## src/rtl/lsu_pkg.sv

```systemverilog
// Shared encodings and helpers for the load/store unit.
package lsu_pkg;

  localparam logic [2:0] F3_LB  = 3'b000;
  localparam logic [2:0] F3_LH  = 3'b001;
  localparam logic [2:0] F3_LW  = 3'b010;
  localparam logic [2:0] F3_LD  = 3'b011;
  localparam logic [2:0] F3_LBU = 3'b100;
  localparam logic [2:0] F3_LHU = 3'b101;
  localparam logic [2:0] F3_LWU = 3'b110;
  localparam logic [2:0] F3_SB  = 3'b000;
  localparam logic [2:0] F3_SH  = 3'b001;
  localparam logic [2:0] F3_SW  = 3'b010;
  localparam logic [2:0] F3_SD  = 3'b011;

  typedef enum logic [1:0] {S_IDLE, S_REQ, S_WAIT, S_DRAIN} lsu_state_e;

  // Byte mask for the access size; zero when the size exceeds the datapath.
  function automatic logic [7:0] size_mask(input logic [2:0] f3, input int nb);
    logic [7:0] m;
    case (f3[1:0])
      2'd0:    m = 8'h01;
      2'd1:    m = 8'h03;
      2'd2:    m = 8'h0F;
      default: m = 8'hFF;
    endcase
    if ((1 << f3[1:0]) > nb) m = 8'h00;
    return m;
  endfunction

endpackage

```

## src/rtl/lsu_pipe_align.sv

```systemverilog
// Combinational lane steering: store byte-enables/replication and load extract/extend.
module lsu_pipe_align
  import lsu_pkg::*;
#(
  parameter int XLEN  = 32,
  parameter int NB    = XLEN / 8,
  parameter int OFF_W = $clog2(NB)
) (
  input  logic [2:0]       st_funct3,
  input  logic [OFF_W-1:0] st_off,
  input  logic [XLEN-1:0]  st_data,
  output logic [NB-1:0]    st_we,
  output logic [XLEN-1:0]  st_lanes,
  input  logic [2:0]       ld_funct3,
  input  logic [OFF_W-1:0] ld_off,
  input  logic [XLEN-1:0]  ld_rdata,
  output logic [XLEN-1:0]  ld_result
);

  logic [7:0]      st_mask;
  logic [XLEN-1:0] ld_shift;
  int              st_bytes;
  int              ld_bits;
  int              ld_sbit;

  assign st_mask  = size_mask(st_funct3, NB);
  assign st_we    = st_mask[NB-1:0] << st_off;
  assign ld_shift = ld_rdata >> {ld_off, 3'b000};

  // Byte lane i carries source byte (i mod size): replicates byte/half/word.
  always_comb begin
    st_lanes = '0;
    st_bytes = 1 << st_funct3[1:0];
    for (int i = 0; i < NB; i++)
      st_lanes[i*8 +: 8] = st_data[(i % st_bytes)*8 +: 8];
  end

  always_comb begin
    ld_result = ld_shift;
    ld_bits   = 8 << ld_funct3[1:0];
    ld_sbit   = (ld_bits > XLEN) ? XLEN - 1 : ld_bits - 1;
    for (int i = 0; i < XLEN; i++)
      if (i >= ld_bits) ld_result[i] = ld_funct3[2] ? 1'b0 : ld_shift[ld_sbit];
  end

endmodule

```

## src/rtl/lsu_pipe.sv

```systemverilog
// Memory-stage load/store unit: one access at a time, valid/ready to the dcache,
// misalignment rejection and flush/drain handling.
module lsu_pipe
  import lsu_pkg::*;
#(
  parameter int XLEN   = 32,
  parameter int ADDR_W = 32,
  parameter int REG_W  = 5
) (
  input  logic                clk,
  input  logic                reset_n,
  input  logic                flush,
  input  logic                req_valid,
  output logic                req_ready,
  input  logic                req_store,
  input  logic [2:0]          req_funct3,
  input  logic [ADDR_W-1:0]   req_addr,
  input  logic [XLEN-1:0]     req_wdata,
  input  logic [REG_W-1:0]    req_rd,
  output logic                dmem_req_valid,
  input  logic                dmem_req_ready,
  output logic [ADDR_W-1:0]   dmem_addr,
  output logic [XLEN/8-1:0]   dmem_we,
  output logic [XLEN-1:0]     dmem_wdata,
  input  logic                dmem_rsp_valid,
  input  logic [XLEN-1:0]     dmem_rdata,
  output logic                wb_valid,
  output logic [REG_W-1:0]    wb_rd,
  output logic [XLEN-1:0]     wb_data,
  output logic                misalign,
  output logic [ADDR_W-1:0]   misalign_addr,
  output logic                stall
);

  localparam int NB    = XLEN / 8;
  localparam int OFF_W = $clog2(NB);

  lsu_state_e       state_q;
  logic             store_q;
  logic [2:0]       f3_q;
  logic [OFF_W-1:0] off_q;
  logic [REG_W-1:0] rd_q;
  logic [NB-1:0]    st_we;
  logic [XLEN-1:0]  st_lanes;
  logic [XLEN-1:0]  ld_result;
  logic             accept;
  logic             bad;

  lsu_pipe_align #(.XLEN(XLEN)) u_align (
    .st_funct3 (req_funct3),
    .st_off    (req_addr[OFF_W-1:0]),
    .st_data   (req_wdata),
    .st_we     (st_we),
    .st_lanes  (st_lanes),
    .ld_funct3 (f3_q),
    .ld_off    (off_q),
    .ld_rdata  (dmem_rdata),
    .ld_result (ld_result)
  );

  assign req_ready      = (state_q == S_IDLE);
  assign dmem_req_valid = (state_q == S_REQ);
  assign stall          = (state_q != S_IDLE) | (req_valid & ~req_ready);
  assign accept         = req_ready & req_valid & ~flush;

  // Illegal encodings are rejected through the same path as misaligned ones.
  always_comb begin
    bad = 1'b0;
    case (req_funct3[1:0])
      2'd1:    bad = req_addr[0];
      2'd2:    bad = |req_addr[1:0];
      2'd3:    bad = |req_addr[2:0];
      default: bad = 1'b0;
    endcase
    if (size_mask(req_funct3, NB) == 8'h00)                 bad = 1'b1;
    if (req_store && req_funct3[2])                         bad = 1'b1;
    if (!req_store && req_funct3 == 3'b111)                 bad = 1'b1;
    if (!req_store && req_funct3 == F3_LWU && XLEN == 32)   bad = 1'b1;
  end

  always_ff @(posedge clk or negedge reset_n) begin
    if (!reset_n) begin
      state_q       <= S_IDLE;
      store_q       <= 1'b0;
      f3_q          <= '0;
      off_q         <= '0;
      rd_q          <= '0;
      dmem_addr     <= '0;
      dmem_we       <= '0;
      dmem_wdata    <= '0;
      wb_valid      <= 1'b0;
      wb_rd         <= '0;
      wb_data       <= '0;
      misalign      <= 1'b0;
      misalign_addr <= '0;
    end else begin
      wb_valid <= 1'b0;
      misalign <= 1'b0;
      case (state_q)
        S_IDLE: if (accept) begin
          if (bad) begin
            misalign      <= 1'b1;
            misalign_addr <= req_addr;
          end else begin
            store_q    <= req_store;
            f3_q       <= req_funct3;
            off_q      <= req_addr[OFF_W-1:0];
            rd_q       <= req_rd;
            dmem_addr  <= {req_addr[ADDR_W-1:OFF_W], {OFF_W{1'b0}}};
            dmem_we    <= req_store ? st_we : '0;
            dmem_wdata <= st_lanes;
            state_q    <= S_REQ;
          end
        end
        S_REQ: begin
          if (dmem_req_ready) begin
            if (store_q)    state_q <= S_IDLE;
            else if (flush) state_q <= S_DRAIN;
            else            state_q <= S_WAIT;
          end else if (flush) begin
            state_q <= S_IDLE;
          end
        end
        S_WAIT: begin
          if (dmem_rsp_valid) begin
            if (!flush) begin
              wb_valid <= 1'b1;
              wb_rd    <= rd_q;
              wb_data  <= ld_result;
            end
            state_q <= S_IDLE;
          end else if (flush) begin
            state_q <= S_DRAIN;
          end
        end
        S_DRAIN: if (dmem_rsp_valid) state_q <= S_IDLE;
        default: state_q <= S_IDLE;
      endcase
    end
  end

endmodule

```

## config.mk

```make
export PLATFORM = asap7
export DESIGN_NAME = lsu_pipe
export DESIGN_NICKNAME = d
export VERILOG_FILES = /design/src/rtl/lsu_pkg.sv /design/src/rtl/lsu_pipe_align.sv /design/src/rtl/lsu_pipe.sv
export SDC_FILE = /design/constraint.sdc
export NUM_CORES = 1
export LEC_CHECK = 0
export BUFFER_PORTS_ARGS = -buffer_cell BUFx2_ASAP7_75t_R
export CAP_MARGIN = 0
export CORE_ASPECT_RATIO = 0.6
export CORE_MARGIN = 1.5
export CORE_UTILIZATION = 25
export CORNER = BC
export CTS_CLUSTER_SIZE = 10
export DETAILED_ROUTE_END_ITERATION = 7
export SLEW_MARGIN = 0
export SYNTH_ARGS = -nofsm -noshare
export SYNTH_HDL_FRONTEND = slang
export SYNTH_HIERARCHICAL = 1
export SYNTH_MINIMUM_KEEP_SIZE = 0
export SYNTH_SLANG_ARGS = --single-unit
export TNS_END_PERCENT = 10
```

## constraint.sdc

```tcl
# times in ps, capacitances in fF
create_clock -name clk -period 540 [get_ports clk]
set_input_delay 27 -clock clk [delete_from_list [all_inputs] [get_ports clk]]
set_output_delay 27 -clock clk [all_outputs]
set_load 1 [all_outputs]
```

## asap7_excerpts/config.mk

```make
# Some lines of asap7/config.mk
# A value set with ?= is a default, which the design's own settings replace.
export DONT_USE_CELLS          = *x1p*_ASAP7* *xp*_ASAP7*
export DONT_USE_CELLS          += SDF* ICG*
export IO_PLACER_H             ?= M4
export IO_PLACER_V             ?= M5
export PLACE_DENSITY ?= 0.60
export MIN_ROUTING_LAYER       ?= M2
export MIN_CLK_ROUTING_LAYER   ?= M4
export MAX_ROUTING_LAYER       ?= M7
```

## asap7_excerpts/tech.lef

```lef
# Some lines of asap7/lef/asap7_tech_1x_201209.lef
LAYER M1
  TYPE ROUTING ;
  DIRECTION VERTICAL ;
  PITCH 0.036 ;
  WIDTH 0.018 ;
END M1
LAYER M2
  TYPE ROUTING ;
  DIRECTION HORIZONTAL ;
  WIDTH 0.018 ;
  PITCH 0.045 0.036 ;
END M2
LAYER M3
  TYPE ROUTING ;
  DIRECTION VERTICAL ;
  PITCH 0.036 ;
  WIDTH 0.018 ;
END M3
LAYER M4
  TYPE ROUTING ;
  DIRECTION HORIZONTAL ;
  PITCH 0.048 ;
  WIDTH 0.024 ;
END M4
LAYER M5
  TYPE ROUTING ;
  DIRECTION VERTICAL ;
  PITCH 0.048 ;
  WIDTH 0.024 ;
END M5
LAYER M6
  TYPE ROUTING ;
  DIRECTION HORIZONTAL ;
  PITCH 0.064 ;
  WIDTH 0.032 ;
END M6
LAYER M7
  TYPE ROUTING ;
  DIRECTION VERTICAL ;
  PITCH 0.064 ;
  WIDTH 0.032 ;
  TYPE ROUTING ;
  DIRECTION VERTICAL ;
END M7
# Some lines of asap7/lef/asap7sc7p5t_28_R_1x_220121a.lef
SITE asap7sc7p5t
  CLASS CORE ;
  SIZE 0.054 BY 0.270 ;
END asap7sc7p5t
```

## asap7_excerpts/setRC.tcl

```tcl
# Some lines of asap7/setRC.tcl
# Resistance in kohm and capacitance in fF, per um of wire. Final timing uses extracted values instead.
set_layer_rc -layer M2 -resistance 4.62311E-02 -capacitance 1.84542E-01
set_layer_rc -layer M3 -resistance 3.63251E-02 -capacitance 1.53955E-01
set_layer_rc -layer M4 -resistance 2.03083E-02 -capacitance 1.89434E-01
set_layer_rc -layer M5 -resistance 1.93005E-02 -capacitance 1.71593E-01
set_layer_rc -layer M6 -resistance 1.18619E-02 -capacitance 1.76146E-01
set_layer_rc -layer M7 -resistance 1.25311E-02 -capacitance 1.47030E-01
set_wire_rc -signal -resistance 3.23151E-02 -capacitance 1.73323E-01
set_wire_rc -clock -resistance 5.13971E-02 -capacitance 1.44549E-01
```

## asap7_excerpts/cells.lib

```liberty
/* Parts of the Liberty data used for synthesis and timing (excerpt, values as in the source). It
   holds, for a selection of cell families, the type with the most instances after synthesis of the
   first run. It also covers part of the worst setup path after synthesis of the first run. Delay
   tables are given for some arcs of that path. Of an arc's conditions, only those that set its
   delay on the path are kept. The other tables are samples, cut to their first index points. Units
   and nominal conditions, the same in each file, are given once. Other cells, attributes and tables
   are omitted. */
/* asap7/lib/NLDM/asap7sc7p5t_AO_RVT_FF_nldm_211120.lib.gz */
library (asap7sc7p5t_AO_RVT_FF_nldm_211120) {
  delay_model : table_lookup;
  capacitive_load_unit (1,ff);
  leakage_power_unit : "1pW";
  time_unit : "1ps";
  voltage_unit : "1V";
  input_threshold_pct_fall : 50;
  input_threshold_pct_rise : 50;
  nom_temperature : 0;
  nom_voltage : 0.77;
  output_threshold_pct_fall : 50;
  output_threshold_pct_rise : 50;
  slew_lower_threshold_pct_fall : 10;
  slew_lower_threshold_pct_rise : 10;
  slew_upper_threshold_pct_fall : 90;
  slew_upper_threshold_pct_rise : 90;
  operating_conditions (PVT_0P77V_0C) {
    process : 1;
    temperature : 0;
    voltage : 0.77;
  }
  lu_table_template (delay_template_7x7_x1) {
    variable_1 : input_net_transition;
    variable_2 : total_output_net_capacitance;
  }
  power_lut_template (power_template_7x7_x1) {
    variable_1 : input_transition_time;
    variable_2 : total_output_net_capacitance;
  }
  cell (AO21x1_ASAP7_75t_R) {
    area : 0.08748;
    leakage_power () {
      value : 82.0151;
    }
    pin (Y) {
      direction : output;
      function : "(A1 * A2) + (B)";
      max_capacitance : 46.08;
      timing () {
        related_pin : "B";
        timing_sense : positive_unate;
        timing_type : combinational;
        when : "(!A1 * A2)";
        cell_fall (delay_template_7x7_x1) {
          index_1 ("5, 10, 20, 40, 80, 160, 320");
          index_2 ("0.72, 1.44, 2.88, 5.76, 11.52, 23.04, 46.08");
          values ( \
            "14.9859, 17.1689, 20.9613, 27.8794, 41.2786, 67.9014, 121.083", \
            "16.1007, 18.2854, 22.0666, 28.9953, 42.4014, 69.0261, 122.209", \
            "18.1893, 20.3957, 24.1997, 31.1317, 44.5267, 71.1549, 124.335", \
            "21.4145, 23.7052, 27.5874, 34.5734, 48.0512, 74.688, 127.859", \
            "26.231, 28.6314, 32.6428, 39.769, 53.2913, 80.0352, 133.199", \
            "33.7709, 36.3984, 40.5847, 47.8101, 61.3779, 88.0961, 141.433", \
            "45.2899, 48.1824, 52.787, 60.49, 74.245, 101.124, 154.347" \
          );
        }
      }
      internal_power () {
        related_pin : "B";
        when : "(!A1 * !A2)";
        rise_power (power_template_7x7_x1) {
          index_1 ("5, 10, 20");
          index_2 ("0.72, 1.44");
          values ( \
            "0.124563, 0.130423", \
            "0.118582, 0.123404", \
            "0.11508, 0.119451" \
          );
        }
      }
    }
    pin (A1) {
      direction : input;
      capacitance : 0.620008;
    }
    pin (A2) {
      direction : input;
      capacitance : 0.634173;
    }
    pin (B) {
      direction : input;
      capacitance : 0.634463;
    }
  }
}
/* asap7/lib/NLDM/asap7sc7p5t_INVBUF_RVT_FF_nldm_220122.lib.gz */
library (asap7sc7p5t_INVBUF_RVT_FF_nldm_211120) {
  cell (BUFx2_ASAP7_75t_R) {
    area : 0.0729;
    leakage_power () {
      value : 86.9786;
    }
    pin (Y) {
      direction : output;
      function : "A";
      max_capacitance : 92.16;
    }
    pin (A) {
      direction : input;
      capacitance : 0.577042;
    }
  }
  cell (INVx1_ASAP7_75t_R) {
    area : 0.04374;
    leakage_power () {
      value : 32.6162;
    }
    pin (Y) {
      direction : output;
      function : "!A";
      max_capacitance : 46.08;
    }
    pin (A) {
      direction : input;
      capacitance : 0.683716;
    }
  }
}
/* asap7/lib/NLDM/asap7sc7p5t_SIMPLE_RVT_FF_nldm_211120.lib.gz */
library (asap7sc7p5t_SIMPLE_RVT_FF_nldm_250407) {
  lu_table_template (delay_template_7x7) {
    variable_1 : input_net_transition;
    variable_2 : total_output_net_capacitance;
  }
  cell (AND2x2_ASAP7_75t_R) {
    area : 0.08748;
    cell_leakage_power : 91.3895;
    leakage_power () {
      value : 91.3895;
    }
    pin (Y) {
      direction : output;
      function : "(A * B)";
      max_capacitance : 92.16;
      timing () {
        related_pin : "A";
        timing_sense : positive_unate;
        timing_type : combinational;
        cell_fall (delay_template_7x7) {
          index_1 ("5, 10, 20, 40, 80, 160, 320");
          index_2 ("1.44, 2.88, 5.76, 11.52, 23.04, 46.08, 92.16");
          values ( \
            "14.7889, 17.0451, 20.8803, 27.86, 41.3652, 68.1907, 121.715", \
            "16.4898, 18.7461, 22.5859, 29.5735, 43.0813, 69.8785, 123.438", \
            "19.8157, 22.0731, 25.917, 32.9184, 46.4411, 73.2667, 126.787", \
            "25.0816, 27.4386, 31.3662, 38.4146, 51.9648, 78.7589, 132.277", \
            "32.54, 35.0937, 39.1746, 46.3279, 59.9448, 86.7175, 140.217", \
            "43.3031, 46.1448, 50.5439, 57.8752, 71.442, 98.2539, 151.8", \
            "59.4116, 62.6412, 67.507, 75.2738, 89.032, 115.719, 169.205" \
          );
        }
      }
    }
    pin (A) {
      direction : input;
      capacitance : 0.565527;
    }
    pin (B) {
      direction : input;
      capacitance : 0.577011;
    }
  }
}
/* asap7/lib/NLDM/asap7sc7p5t_SEQ_RVT_FF_nldm_220123.lib */
library (asap7sc7p5t_SEQ_RVT_FF_nldm_220123) {
  power_lut_template (passive_power_template_7x1) {
    variable_1 : input_transition_time;
  }
  cell (DFFASRHQNx1_ASAP7_75t_R) {
    area : 0.37908;
    leakage_power () {
      value : 190.671;
    }
    pin (QN) {
      direction : output;
      function : "IQN";
      max_capacitance : 46.08;
    }
    pin (CLK) {
      direction : input;
      capacitance : 0.503152;
      internal_power () {
        when : "(!D * !RESETN * !SETN * !QN)";
        rise_power (passive_power_template_7x1) {
          index_1 ("5, 10");
          values ( \
            "0.3345, 0.32966" \
          );
        }
      }
    }
    pin (D) {
      direction : input;
      capacitance : 0.623429;
    }
    pin (RESETN) {
      direction : input;
      capacitance : 0.802909;
    }
    pin (SETN) {
      direction : input;
      capacitance : 1.16446;
    }
    ff (IQN,IQNN) {
      clear : "!SETN";
      clocked_on : "CLK";
      next_state : "!D";
      preset : "!RESETN";
    }
  }
}
```

### Word-level counts from Yosys, hierarchy flattened

Cells that the tools add are included.

* ROM bits: 0
* memories kept: 0
* flip-flop bits (word level): 150
* word-level logic and storage cells: 156
* bits in latches: 0
* bits in writable memories: 0
* output and inout bits: 142
* input bits: 111

* multipliers: 0
* eq/ne operators: 13
* bitwise logic cells: 7
* muxes and demuxes: 61
* shift-type cells: 8
* reduce and logical (&&, ||, !) cells: 14
* div/mod/pow operators: 4
* order comparisons: 35
* add/subtract/negate cells: 1

Operators by type and width (count)
* $ge 6x32->1 const A: 16
* $ge 5x32->1 const A: 8
* $ge 4x32->1 const A: 4
* $shiftx 32x32->8: 4
* $ge 3x32->1 const A: 2
* $mod 3x32->32 const A: 2
* $mux 1: 46
* $ge 1x32->1 const A: 1
* $ge 2x32->1 const A: 1
* $gt 32x4->1 const B: 1
* $gt 32x7->1 const B: 1
* $lt 32x7->1 const B: 1
* $mod 1x32->32 const A: 1
* $mod 2x32->32 const A: 1
* $mux 32: 1
* $shl 1x2->32 const A: 1
* $shl 4x2->32 const A: 1
* $shr 32x5->32: 1
* $sub 32x2->32 const B: 1
* $pmux 8 s3: 1
* $mux 2: 8
* $reduce_and 3->1: 3
* $eq 2x2->1 const B: 4
* $logic_not 8->1: 1
* 22 further kinds: 32

### Longest topological paths before layout

Gate-level depths: netlist of the first run.

* depth in word-level cells: 11
* depth in mapped cells: 9
* gate-level depth less buffers: 7

### By module

The synthesis of the first run kept the hierarchy.

Modules (own cells, without submodules)
* lsu_pipe: cells each 655, area an instance 97.147 µm², seq. area each 56.862 µm², times used 1
* lsu_pipe_align: cells each 207, area an instance 20.325 µm², seq. area each 0.000 µm², times used 1

### Worst setup path before layout of the first run

Ideal clock, no wire load.

* path kind: register to register
* start: register off_q[1]
* end: register wb_data[30]
* period minus slack after synthesis: 197.9 ps
* arrival: 192.5 ps
* setup time: 5.4 ps
* data required time: 534.6 ps
* path buffers: 1
* path slack: 342.1 ps
* stages on the path, launching flop included: 9
* cells stage by stage: DFFASRHQNx1 -> INVx1 -> INVx1 -> AO21x1 -> OA211x2 -> BUFx6f -> AO221x1 -> AND2x2 -> AO21x1

* longest elaborated chain between the ends: 6

RTL lines
* start: declaration: line lsu_pipe.sv:41 `logic [OFF_W-1:0] off_q;`
* start signal: assignment: line lsu_pipe.sv:107 `off_q <= req_addr[OFF_W-1:0];`
* $shr 32x5->32 (*): line lsu_pipe_align.sv:28 `assign ld_shift = ld_rdata >> {ld_off, 3'b000};`
* $bmux 1 s5: line lsu_pipe_align.sv:43 `if (i >= ld_bits) ld_result[i] = ld_funct3[2] ? 1'b0 : ld_shift[ld_sbit];`
* $mux 1 (implied by the code) (2 in a row): line lsu_pipe_align.sv:43
* $mux 1: line lsu_pipe_align.sv:43
* $mux 1 (*): line lsu_pipe_align.sv:43
* net ld_result[30]: line lsu_pipe.sv:45 `logic [XLEN-1:0] ld_result;`
* end signal: assignment: line lsu_pipe.sv:129 `wb_data <= ld_result;`
* end: declaration: line lsu_pipe.sv:29 `output logic [XLEN-1:0] wb_data,`

Mark *: on every way through the listed nets, which the timed path passes. The rest lies on a longest branch. The select of a mux whose other input is x is not followed.
A chain may end at the register's enable or synchronous reset.

### Worst setup path after layout of the first run

* start: register off_q[0]
* end: register wb_data[23]

Same word-level chain as after synthesis.

### The excerpt's cells in the synthesized netlist of the first run

Instances and area
* INVx1: count 158, area of all instances 6.911 µm²
* DFFASRHQNx1: count 150, area of all instances 56.862 µm²
* AO21x1: count 124, area of all instances 10.848 µm²
* AND2x2: count 82, area of all instances 7.173 µm²
* BUFx2: count 41, area of all instances 2.989 µm²
* other types (28): count 307, area of all instances 32.688 µm²
* all cells: count 862, area of all instances 117.471 µm²

### Slew, load and delay along the worst setup path after synthesis of the first run

Ideal clock, no wire load.

* path kind: register to register
* launch clock arrival: 0.0 ps

Arcs
* DFFASRHQNx1: timing arc CLK -> QN, edges rise -> fall, input slew 0.0 ps, load 0.68 fF, arc delay 34.8 ps, arrival at the output 34.8 ps
* INVx1: timing arc A -> Y, edges fall -> rise, input slew 14.1 ps, load 3.08 fF, arc delay 14.5 ps, arrival at the output 49.3 ps
* INVx1: timing arc A -> Y, edges rise -> fall, input slew 21.2 ps, load 5.46 fF, arc delay 20.9 ps, arrival at the output 70.2 ps
* AO21x1: timing arc B -> Y, edges fall -> fall, input slew 30.0 ps, load 0.86 fF, arc delay 20.2 ps, arrival at the output 90.4 ps
* OA211x2: timing arc B -> Y, edges fall -> fall, input slew 8.3 ps, load 4.54 fF, arc delay 32.1 ps, arrival at the output 122.6 ps
* BUFx6f: timing arc A -> Y, edges fall -> fall, input slew 18.9 ps, load 8.30 fF, arc delay 18.9 ps, arrival at the output 141.5 ps
* AO221x1: timing arc C -> Y, edges fall -> fall, input slew 10.7 ps, load 0.55 fF, arc delay 21.7 ps, arrival at the output 163.2 ps
* AND2x2: timing arc A -> Y, edges fall -> fall, input slew 8.0 ps, load 0.63 fF, arc delay 14.6 ps, arrival at the output 177.7 ps
* AO21x1: timing arc B -> Y, edges fall -> fall, input slew 5.5 ps, load 0.62 fF, arc delay 14.8 ps, arrival at the output 192.5 ps

* arrival: 192.5 ps
* data required time: 534.6 ps
* path slack: 342.1 ps

==> results by group, run 1 <==
Run status
  – Status: finished, final reports clean

Critical path
  – Crit-path leading delay family: compound AO/OA/AOI/OAI gates
  – CP required: 583 ps
  – CP arrival: 353 ps
  – Crit path max-delay cell type: OA211x2
  – Startpoint type of the worst setup path: flop
  – Number of cells on the critical path: 7
  – Reg2Reg Depth: 7
  – Crit path cell chain: INVx1, INVx2, OA211x2, NOR2x2, AO211x2, AND2x2, AO21x1
  – Worst Path Buf+Inv: 2
  – Worst-path maximum fanout: 26
  – CP peak stage delay: 53 ps
  – WS Path Type: flop to flop
  – CP endpoint kind: flop

Logic synthesis
  – Post-synthesis sequential area ratio: 0.4841
  – Netlist cell types: 33
  – Post-synth top area cell: DFFASRHQNx1
  – Top FF cell, synth: DFFASRHQNx1
  – Mean post-synth cell area: 0.1363 um^2
  – Post-synth top area share: 0.4841
  – Synthesized area: 117.5 um^2
  – Top cells by count, synth: 158 x INVx1, 150 x DFFASRHQNx1, 124 x AO21x1, 82 x AND2x2, 76 x AND3x1
  – Register bit total from synthesis: 150
  – Synth warn: 33
  – Async set-reset flop share out of synthesis: 1.000
  – Synthesized netlist cell count: 862
  – Area contributors post-synth: DFFASRHQNx1 48%, AO21x1 9.2%, AND2x2 6.1%, AO21x2 6.0%, INVx1 5.9%
  – Top-count cell post-synth: INVx1

Timing
  – Final Hold Fails: 0
  – Achievable Freq: 3228 MHz
  – Final Critical Period: 309.8 ps
  – RSZ-0062 raised after global routing: no
  – Normalized max-slew margin: 0.2095
  – Setup TNS: 0 ps
  – Final period utilization: 0.5736
  – Worst slew pin tran: 253.0 ps
  – Clock skew: 4.637 ps
  – Setup ws final: 230.2 ps
  – Fin. max-slew vios: 0
  – Setup violators final: 0

Placement
  – Hpwl dp: 2.527 mm
  – Worst slack, placed: 203.5 ps
  – IO Port Bufs: 250
  – Gpl congestion: 0.5560

Drt
  – DR WL/cell: 2.306 um
  – Number of DRC markers in iteration 0: 211
  – Final WL: 3.455 mm
  – Vias post-DR: 9608
  – DR WL M4: 389 um
  – Highest routed layer: M5
  – First-pass DRT Iterations: 4
  – DR DRC count: 0
  – WL M2: 1.370 mm
  – Routed M3 length: 1.432 mm
  – Post-DRT Antenna Nets: 0
  – Vias/cell: 6.414

Clocking
  – CTS tree: built
  – CTS Buf Count: 17
  – Setup Buffers After CTS: 0
  – Clock sink count: 150
  – Clk Latency, worst-skew pair: 60 ps
  – Deepest clock path buffer count: 2
  – Clock slew at reported path FFs: 11 ps
  – Htree depth: 4
  – Root Buffer: BUFx8

Floorplanning
  – Ports: 253
  – Starting density of the core: 0.2550
  – Die width: 30.98 um
  – Die outline area: 613.2 um^2
  – Die Ht: 19.79 um
  – Core Area: 460.7 um^2
  – FP Rows: 61

Run
  – Max cap viols: 0

Min path
  – Hold Path Stages: 4
  – Worst hold path type: primary input to flop

Power and ir drop
  – PwrDens: 15720 nW/um^2
  – Static leakage: 74.60 nW
  – Worst VDD drop: 4.028 mV

Finish
  – Layout area overhead: 32.70%
  – # diodes: 0
  – Share of cells above drive strength 1: 0.4528
  – Total Nets Final: 1445

Global route
  – Total gr overflow: 0
  – Pin count of the biggest net entering global routing: 80
  – First-pass GRT wire length: 5.098 mm
  – Number of global-route vias before repair: 8889
  – All-Layer GR Usage: 0.06744
==> cell usage in the layout, fill, tap and decap left out, drive strengths merged, types with 13 or more instances in the layout <==
cell,instances
AO22,15
BUF,390
OA21,26
TIEHI,150
DFFASRHQN,150
INV,169
NOR2,34
NAND2,13
AND2,83
AO21,193
AND3,76
==> registers in the layout (all words and copies together) (netlist names) <==
| name | count |
|---|---|
| dmem_wdata | 32 |
| misalign_addr | 32 |
| wb_data | 32 |
| dmem_addr | 30 |
| rd_q | 5 |
| wb_rd | 5 |
| dmem_we | 4 |
| f3_q | 3 |
| off_q | 2 |
| state_q | 2 |
| misalign | 1 |
| store_q | 1 |
| wb_valid | 1 |
==> worst min-delay path, cell delays in order <==
cell and delay, ps:
BUFx2 11, BUFx2 13, AND3x1 10, AO21x2 14
==> worst paths after layout <==
| check | end | slack, ps | start |
|---|---|---|---|
| min reg2reg | wb_rd[4]$_DFFE_PN0P_ | 47 | rd_q[4]$_DFFE_PN0P_ |
| min in group asynchronous | misalign_addr[19]$_DFFE_PN0P_ | 8 | reset_n |
| max | wb_data[23]$_DFFE_PN0P_ | 230 | off_q[0]$_DFFE_PN0P_ |
| max reg2reg | wb_data[23]$_DFFE_PN0P_ | 230 | off_q[0]$_DFFE_PN0P_ |
| max in group asynchronous | dmem_wdata[7]$_DFFE_PN0P_ | 383 | reset_n |
| min | dmem_addr[3]$_DFFE_PN0P_ | 3 | req_addr[3] |
==> kinds of logic (layout without fill, tap and decap cells) <==
family / after synthesis / in the layout / share of synthesized area
AOI/OAI and AO/OA: 261 / 261 / 0.2287
buffers and inverters: 226 / 559 / 0.1154
and+or+nand+nor: 223 / 223 / 0.1710
DFF: 150 / 150 / 0.4841
other: 2 / 152 / 0.0007447
==> what timing repair did <==
| item | CTS | global route |
|---|---|---|
| hold endpoints to repair | 98 | 3 |
| hold buffers | 110 | 3 |
| gates resized for setup | 0 | 0 |
==> where the power goes <==
group,internal [mW],switching [mW]
clock network,0.335,0.203
registers,0.697,0.0907
logic,0.600,0.525
==> area by class of cell <==
class                      count  area [um^2]
clock inverter                 8       0.7727
fill                        2207        304.8
inverter                     161        7.100
sequential                   150        56.86
multi-input combinational    484        46.98
clock buffer                  22        6.153
timing repair buffer         368        26.91
tie                          152        6.648
tap                          153        4.461
==> routing by layer <==
metal | GRT usage | vias to the layer above
M1 | - | 3557
M2 | 0.1537 | 5205
M3 | 0.1165 | 647
M4 | 0.03413 | 199
M5 | 0.03098 | 0
M6 | 0 | 0
M7 | 0 | -
==> metrics by stage <==
stage	total power, mW	hold WS, ps	utilization	cells	instance area (um^2)
after floorplan	1.559	10.10	-	1012	124.0
after global placement	1.872	43.07	0.3055	1355	140.7
after detailed placement	1.874	43.34	0.3055	1355	140.7
after CTS	2.467	0.02068	0.3379	1495	155.7
after global routing	2.547	0.3814	0.3384	1498	155.9
final	2.451	3.251	0.3384	1498	155.9
Power figures use the tool's default switching activity.
==> inputs of run 2 (changes only) <==
==> constraint.sdc (replaced) <==
# times in ps, capacitances in fF
create_clock -name clk -period 270 [get_ports clk]
set_input_delay 13.5 -clock clk [delete_from_list [all_inputs] [get_ports clk]]
set_output_delay 13.5 -clock clk [all_outputs]
set_load 1 [all_outputs]
==> run 2 against run 1 <==
Effect of this change:
- non-clock buffer count increased by 129
- sequential power grew 99%
- global-route usage increased by 0.39 points
- clock-buffer cell count rose by 1
- routed wire length rose by 6.0%
- clock power increased by 100%
- cell count rose by 8.7%
- final area increased by 6.7%
- core utilization up 2.3 points
- largest cell class unchanged
- highest routed layer is now M6
==> results by group, run 2 (synthesized netlist as in run 1, its figures left out) <==
Run status
  – Status: finished, final reports clean

Drt
  – Post-DRT Antenna Nets: 0
  – Vias/cell: 6.335
  – Number of DRC markers in iteration 0: 206
  – Vias post-DR: 10.31k
  – First-pass DRT Iterations: 4
  – DR WL/cell: 2.251 um
  – DR DRC count: 0
  – Final WL: 3.664 mm

Finish
  – # diodes: 0
  – Commonest non-fill, non-tap cell in the layout: BUFx2
  – Total Nets Final: 1574
  – Fin util: 0.3610
  – Share of cells above drive strength 1: 0.5010
  – Final Instance Area: 166.3 um^2
  – Commonest cells after routing, fill and taps aside: 479 x BUFx2, 158 x INVx1, 150 x DFFASRHQNx1, 150 x TIEHIx1, 124 x AO21x1
  – Largest regs: dmem_wdata: 32 flops, misalign_addr: 32 flops, wb_data: 32 flops
  – Layout area overhead: 41.59%
  – Fill cells: 2246

Min path
  – Min-delay src: dmem_rdata[21]
  – Hold endpoint: wb_data[13]$_DFFE_PN0P_
  – Worst hold path type: primary input to flop
  – Hold Path Stages: 5

Placement
  – Hpwl dp: 2.582 mm
  – Worst slack, placed: 44.08 ps
  – Gpl congestion: 0.5495
  – IO Port Bufs: 250
  – Cell Area, Placed: 142.4 um^2

Power and ir drop
  – Clock Power Share: 0.219
  – PwrDens: 30170 nW/um^2
  – Flop pwr share: 0.314
  – Static leakage: 81.78 nW
  – Sw Share: 0.3317
  – Comb power frac: 0.467
  – Worst VDD drop: 8.060 mV
  – Internal power: 3.353 mW
  – P_sw: 1.665 mW

Timing
  – Setup TNS: 0 ps
  – Achievable Freq: 3998 MHz
  – Final Critical Period: 250.1 ps
  – Final Hold Fails: 0
  – Fin. max-slew vios: 0
  – Setup violators final: 0
  – Hold slack: 1.908 ps
  – Normalized max-slew margin: 0.4776
  – RSZ-0062 raised after global routing: no
  – Final period utilization: 0.9264
  – Clock skew: 12.44 ps
  – Setup ws final: 19.87 ps
  – Worst slew pin tran: 167.2 ps

Run
  – Max cap viols: 0

Clocking
  – Clk Latency, worst-skew pair: 67 ps
  – Root Buffer: BUFx8
  – CTS tree: built
  – Clock sink count: 150
  – Deepest clock path buffer count: 2
  – Clock slew at reported path FFs: 13 ps
  – CTS Buf Count: 17
  – Htree depth: 4

Global route
  – GRT busiest layer: M2
  – M2 usage: 0.1623
  – All-Layer GR Usage: 0.07131
  – Number of global-route vias before repair: 9415
  – First-pass GRT wire length: 5.419 mm
  – M3 Use GR: 0.1302
  – Pin count of the biggest net entering global routing: 80
  – Total gr overflow: 0
  – M4 Usage GRT: 0.03251

Floorplanning
  – Starting density of the core: 0.2550
  – FP Rows: 61
  – Die width: 30.98 um
  – Core Area: 460.7 um^2
  – Die Ht: 19.79 um
  – Ports: 253
  – Die outline area: 613.2 um^2

Critical path
  – CP endpoint kind: flop
  – CP required: 317 ps
  – CP peak stage delay: 59 ps
  – Worst-path maximum fanout: 79
  – Startpoint type of the worst setup path: flop
  – RR Startpoint: state_q[1]$_DFFE_PN0P_
  – Crit-path leading delay family: simple AND/OR/NAND/NOR gates
  – Crit path cell chain: NAND2x2, INVx3, AND3x2, BUFx6f, AND3x1, AO21x2
  – Reg2reg end: dmem_addr[19]$_DFFE_PN0P_
  – Crit path max-delay cell type: DFFASRHQNx1
  – Reg2Reg Depth: 6
  – FF-to-FF setup slack: 20 ps
  – Worst Path Buf+Inv: 2
  – CP arrival: 297 ps
  – WS Path Type: flop to flop
-- run 2: through the flow --
step	total power [mW]	std cells
final	5.018	1628
after global routing	5.209	1628
after CTS	5.042	1616
after detailed placement	3.767	1369
after global placement	3.760	1369
after floorplan	3.117	1012
-- run 2: layout make-up --
class / instances / area [um^2] / share of cell area
timing repair buffer: 497 / 36.99 / 0.2224
tap: 153 / 4.461 / 0.02682
clock buffer: 23 / 6.328 / 0.03804
clock inverter: 8 / 0.9623 / 0.005785
sequential: 150 / 56.86 / 0.3419
tie: 152 / 6.648 / 0.03997
multi-input combinational: 484 / 46.98 / 0.2824
inverter: 161 / 7.100 / 0.04269
-- run 2: repair_timing --
action	CTS	global route
hold buffers	216	12
resized for setup	0	0
setup buffers	0	0
hold endpoints to repair	162	12
-- run 2: worst register-to-register path, stage by stage (launching register included) --
cell and delay, ps:
DFFASRHQNx1 59, NAND2x2 13, INVx3 9, AND3x2 26, BUFx6f 31, AND3x1 81
AO21x2 13
-- run 2: worst max path at each step --
stage                                endpoint  depth (start not counted)  slack [ps]              startpoint
finish              dmem_addr[19]$_DFFE_PN0P_                          6          20  state_q[1]$_DFFE_PN0P_
floorplan             wb_data[30]$_DFFE_PN0P_                          8          72    off_q[1]$_DFFE_PN0P_
CTS                   wb_data[23]$_DFFE_PN0P_                          7          41    off_q[0]$_DFFE_PN0P_
detailed placement    wb_data[18]$_DFFE_PN0P_                          7          44    off_q[0]$_DFFE_PN0P_
global route          wb_data[22]$_DFFE_PN0P_                          7          25    off_q[0]$_DFFE_PN0P_
global placement      wb_data[17]$_DFFE_PN0P_                          7          44    off_q[0]$_DFFE_PN0P_
-- run 2: power groups by stage --
| stage | sequential [mW] | combinational, mW | clock (mW) |
|---|---|---|---|
| floorplan | 1.57 | 1.55 | 0 |
| global placement | 1.59 | 2.17 | 0 |
| detailed placement | 1.59 | 2.18 | 0 |
| CTS | 1.58 | 2.36 | 1.11 |
| global route | 1.59 | 2.47 | 1.14 |
| finish | 1.57 | 2.34 | 1.10 |
-- run 2: per-layer routing --
layer,vias up,routed length [um],share of wire
M1,3816,-,-
M2,5583,1427,0.39
M3,723,1600,0.44
M4,190,406,0.11
M5,2,228,0.062
M6,0,2,0.00055
M7,-,0,0
==> inputs of run 3 (changes only) <==
--- a/config.mk
+++ b/config.mk
@@ -5,6 +5,7 @@
 export SDC_FILE = /design/constraint.sdc
 export NUM_CORES = 1
 export LEC_CHECK = 0
+export ABC_CLOCK_PERIOD_IN_PS = 270
 export BUFFER_PORTS_ARGS = -buffer_cell BUFx2_ASAP7_75t_R
 export CAP_MARGIN = 0
 export CORE_ASPECT_RATIO = 0.6
@@ -13,6 +14,7 @@
 export CORNER = BC
 export CTS_CLUSTER_SIZE = 10
 export DETAILED_ROUTE_END_ITERATION = 7
+export PLACE_DENSITY = 0.45
 export SLEW_MARGIN = 0
 export SYNTH_ARGS = -nofsm -noshare
 export SYNTH_HDL_FRONTEND = slang
==> run 3 against run 2 <==
Effect of this change:
- sequential power barely moved
- clock skew is 8.1 ps lower
- first-iteration DRC count fell by 4.9%
- cell count down 0.12%
- maximum frequency is 4.9% lower
- non-clock buffer count shrank 3
- via count down 1.4%
- worst hold slack improved by 0.58 ps
- combinational power about the same
- register-to-register slack got worse by 13 ps
- flip-flop and latch count is the same
- critical path type unchanged
- critical endpoint is now wb_data[21]$_DFFE_PN0P_
- largest power group unchanged
==> results by group, run 3 (synthesized netlist as in run 1, its figures left out) <==
Clocking
  – CTS tree: built
  – Clk Latency, worst-skew pair: 60 ps
  – Root Buffer: BUFx8
  – Post_cts resized: 0
  – Clock sink count: 150
  – Deepest clock path buffer count: 2
  – Setup Buffers After CTS: 0
  – CTS Buf Count: 17
  – Clock slew at reported path FFs: 12 ps
  – Htree depth: 4

Timing
  – Clock skew: 4.375 ps
  – Achievable Freq: 3804 MHz
  – Setup violators final: 0
  – Setup TNS: 0 ps
  – Worst slew pin tran: 148.7 ps
  – Normalized max-slew margin: 0.5352
  – Final period utilization: 0.9737
  – RSZ-0062 raised after global routing: no
  – Fin. max-slew vios: 0
  – Hold slack: 2.492 ps
  – Final Critical Period: 262.9 ps
  – Final Hold Fails: 0

Drt
  – Post-DRT Antenna Nets: 0
  – Final WL: 3.691 mm
  – DR DRC count: 0
  – First-pass DRT Iterations: 3
  – Vias/cell: 6.256
  – Vias post-DR: 10.17k
  – DR WL/cell: 2.270 um
  – Number of DRC markers in iteration 0: 196

Power and ir drop
  – Total power: 5.016 mW
  – Worst VDD drop: 7.645 mV
  – PwrDens: 29930 nW/um^2
  – Static leakage: 82.24 nW

Floorplanning
  – Core Area: 460.7 um^2
  – FP Rows: 61
  – Die width: 30.98 um
  – Ports: 253
  – Starting density of the core: 0.2550
  – Die Ht: 19.79 um
  – Die outline area: 613.2 um^2

Placement
  – Hpwl dp: 2.641 mm
  – Gpl congestion: 0.5338
  – IO Port Bufs: 250
  – Cells after DPL: 1372

Critical path
  – Crit path max-delay cell type: OA211x2
  – Worst Path Buf+Inv: 2
  – CP peak stage delay: 46 ps
  – Crit path cell chain: INVx1, INVx2, OA211x2, NOR2x2, AO211x2, AND2x2, AO21x1
  – Critical Path Sink: wb_data[21]$_DFFE_PN0P_
  – Worst Setup SP: off_q[0]$_DFFE_PN0P_
  – CP required: 317 ps
  – Reg2Reg Depth: 7
  – Startpoint type of the worst setup path: flop
  – WS Path Type: flop to flop
  – CP arrival: 310 ps
  – FF-to-FF setup slack: 7 ps
  – RR Startpoint: off_q[0]$_DFFE_PN0P_
  – Worst-path maximum fanout: 26
  – CP endpoint kind: flop
  – Reg2reg end: wb_data[21]$_DFFE_PN0P_
  – Crit-path leading delay family: compound AO/OA/AOI/OAI gates
  – Number of cells on the critical path: 7

Finish
  – Commonest non-fill, non-tap cell in the layout: BUFx2
  – # diodes: 0
  – Share of cells above drive strength 1: 0.5003
  – Commonest cells after routing, fill and taps aside: 471 x BUFx2, 158 x INVx1, 150 x DFFASRHQNx1, 150 x TIEHIx1, 124 x AO21x1
  – Fin util: 0.3638
  – Register Area: 56.86 um^2
  – Multi-input combinational cell area: 46.98 um^2
  – Post-route insts no fill: 1626
  – Fill cells: 2436
  – Total Nets Final: 1571
  – Layout area overhead: 42.68%
  – Largest regs: dmem_wdata: 32 flops, misalign_addr: 32 flops, wb_data: 32 flops

Global route
  – Pin count of the biggest net entering global routing: 80
  – First-pass GRT wire length: 5.513 mm
  – All-Layer GR Usage: 0.07241
  – Number of global-route vias before repair: 9543
  – Total gr overflow: 0

Run status
  – Status: finished, final reports clean

Run
  – Max cap viols: 0

Min path
  – Worst hold path type: primary input to flop
## run 3: cell type report
class	instances	area share
multi-input cells	484	0.2803
well taps	153	0.02662
flip-flops and latches	150	0.3392
clock inverters	14	0.01670
clock buffers	18	0.03305
inverters	161	0.04236
repair buffers	494	0.2221
tie cells	152	0.03967
## run 3: worst min-delay path: cells and delay by family
kind | cells | cell delay (ps)
compound gates | 1 | 14
buf+inv | 3 | 39
simple gates | 1 | 10
## run 3: stage by stage
stage	setup WS, ps	area, um^2
finish	7.099	167.6
global route	0.2216	167.6
CTS	13.74	167.4
detailed placement	16.41	143.1
global placement	18.47	143.1
floorplan	72.08	124.0
## run 3: power breakdown
| group | total (mW) | switching (mW) | internal [mW] |
|---|---|---|---|
| logic | 2.35 | 1.07 | 1.28 |
| registers | 1.57 | 0.179 | 1.39 |
| clock network | 1.09 | 0.458 | 0.636 |
| total | 5.02 | 1.71 | 3.31 |
## run 3: what timing repair did
| action | in CTS | in global routing |
|---|---|---|
| setup endpoints to repair | 0 | 0 |
| hold buffers | 219 | 3 |
| hold endpoints to repair | 155 | 3 |
## run 3: how the worst min path moves through the flow
stage	cells past startpoint	to	startpoint	slack, ps
2_1_floorplan	0	dmem_addr[10]$_DFFE_PN0P_	reset_n	-3
3_3_place_gp	2	rd_q[2]$_DFFE_PN0P_	req_rd[2]	30
3_5_place_dp	1	dmem_wdata[29]$_DFFE_PN0P_	reset_n	29
4_1_cts	5	dmem_wdata[17]$_DFFE_PN0P_	req_wdata[1]	0.08
5_1_grt	5	dmem_wdata[0]$_DFFE_PN0P_	req_wdata[0]	0.1
6_report	5	dmem_wdata[0]$_DFFE_PN0P_	req_wdata[0]	2
## run 3: layer usage
metal | vias up | GRT usage | wire length (um)
M1 | 3811 | - | -
M4 | 202 | 0.02959 | 308
M3 | 551 | 0.1292 | 1566
M6 | 0 | 0 | 0
M5 | 0 | 0.02609 | 225
M7 | - | 0 | 0
M2 | 5608 | 0.1729 | 1590
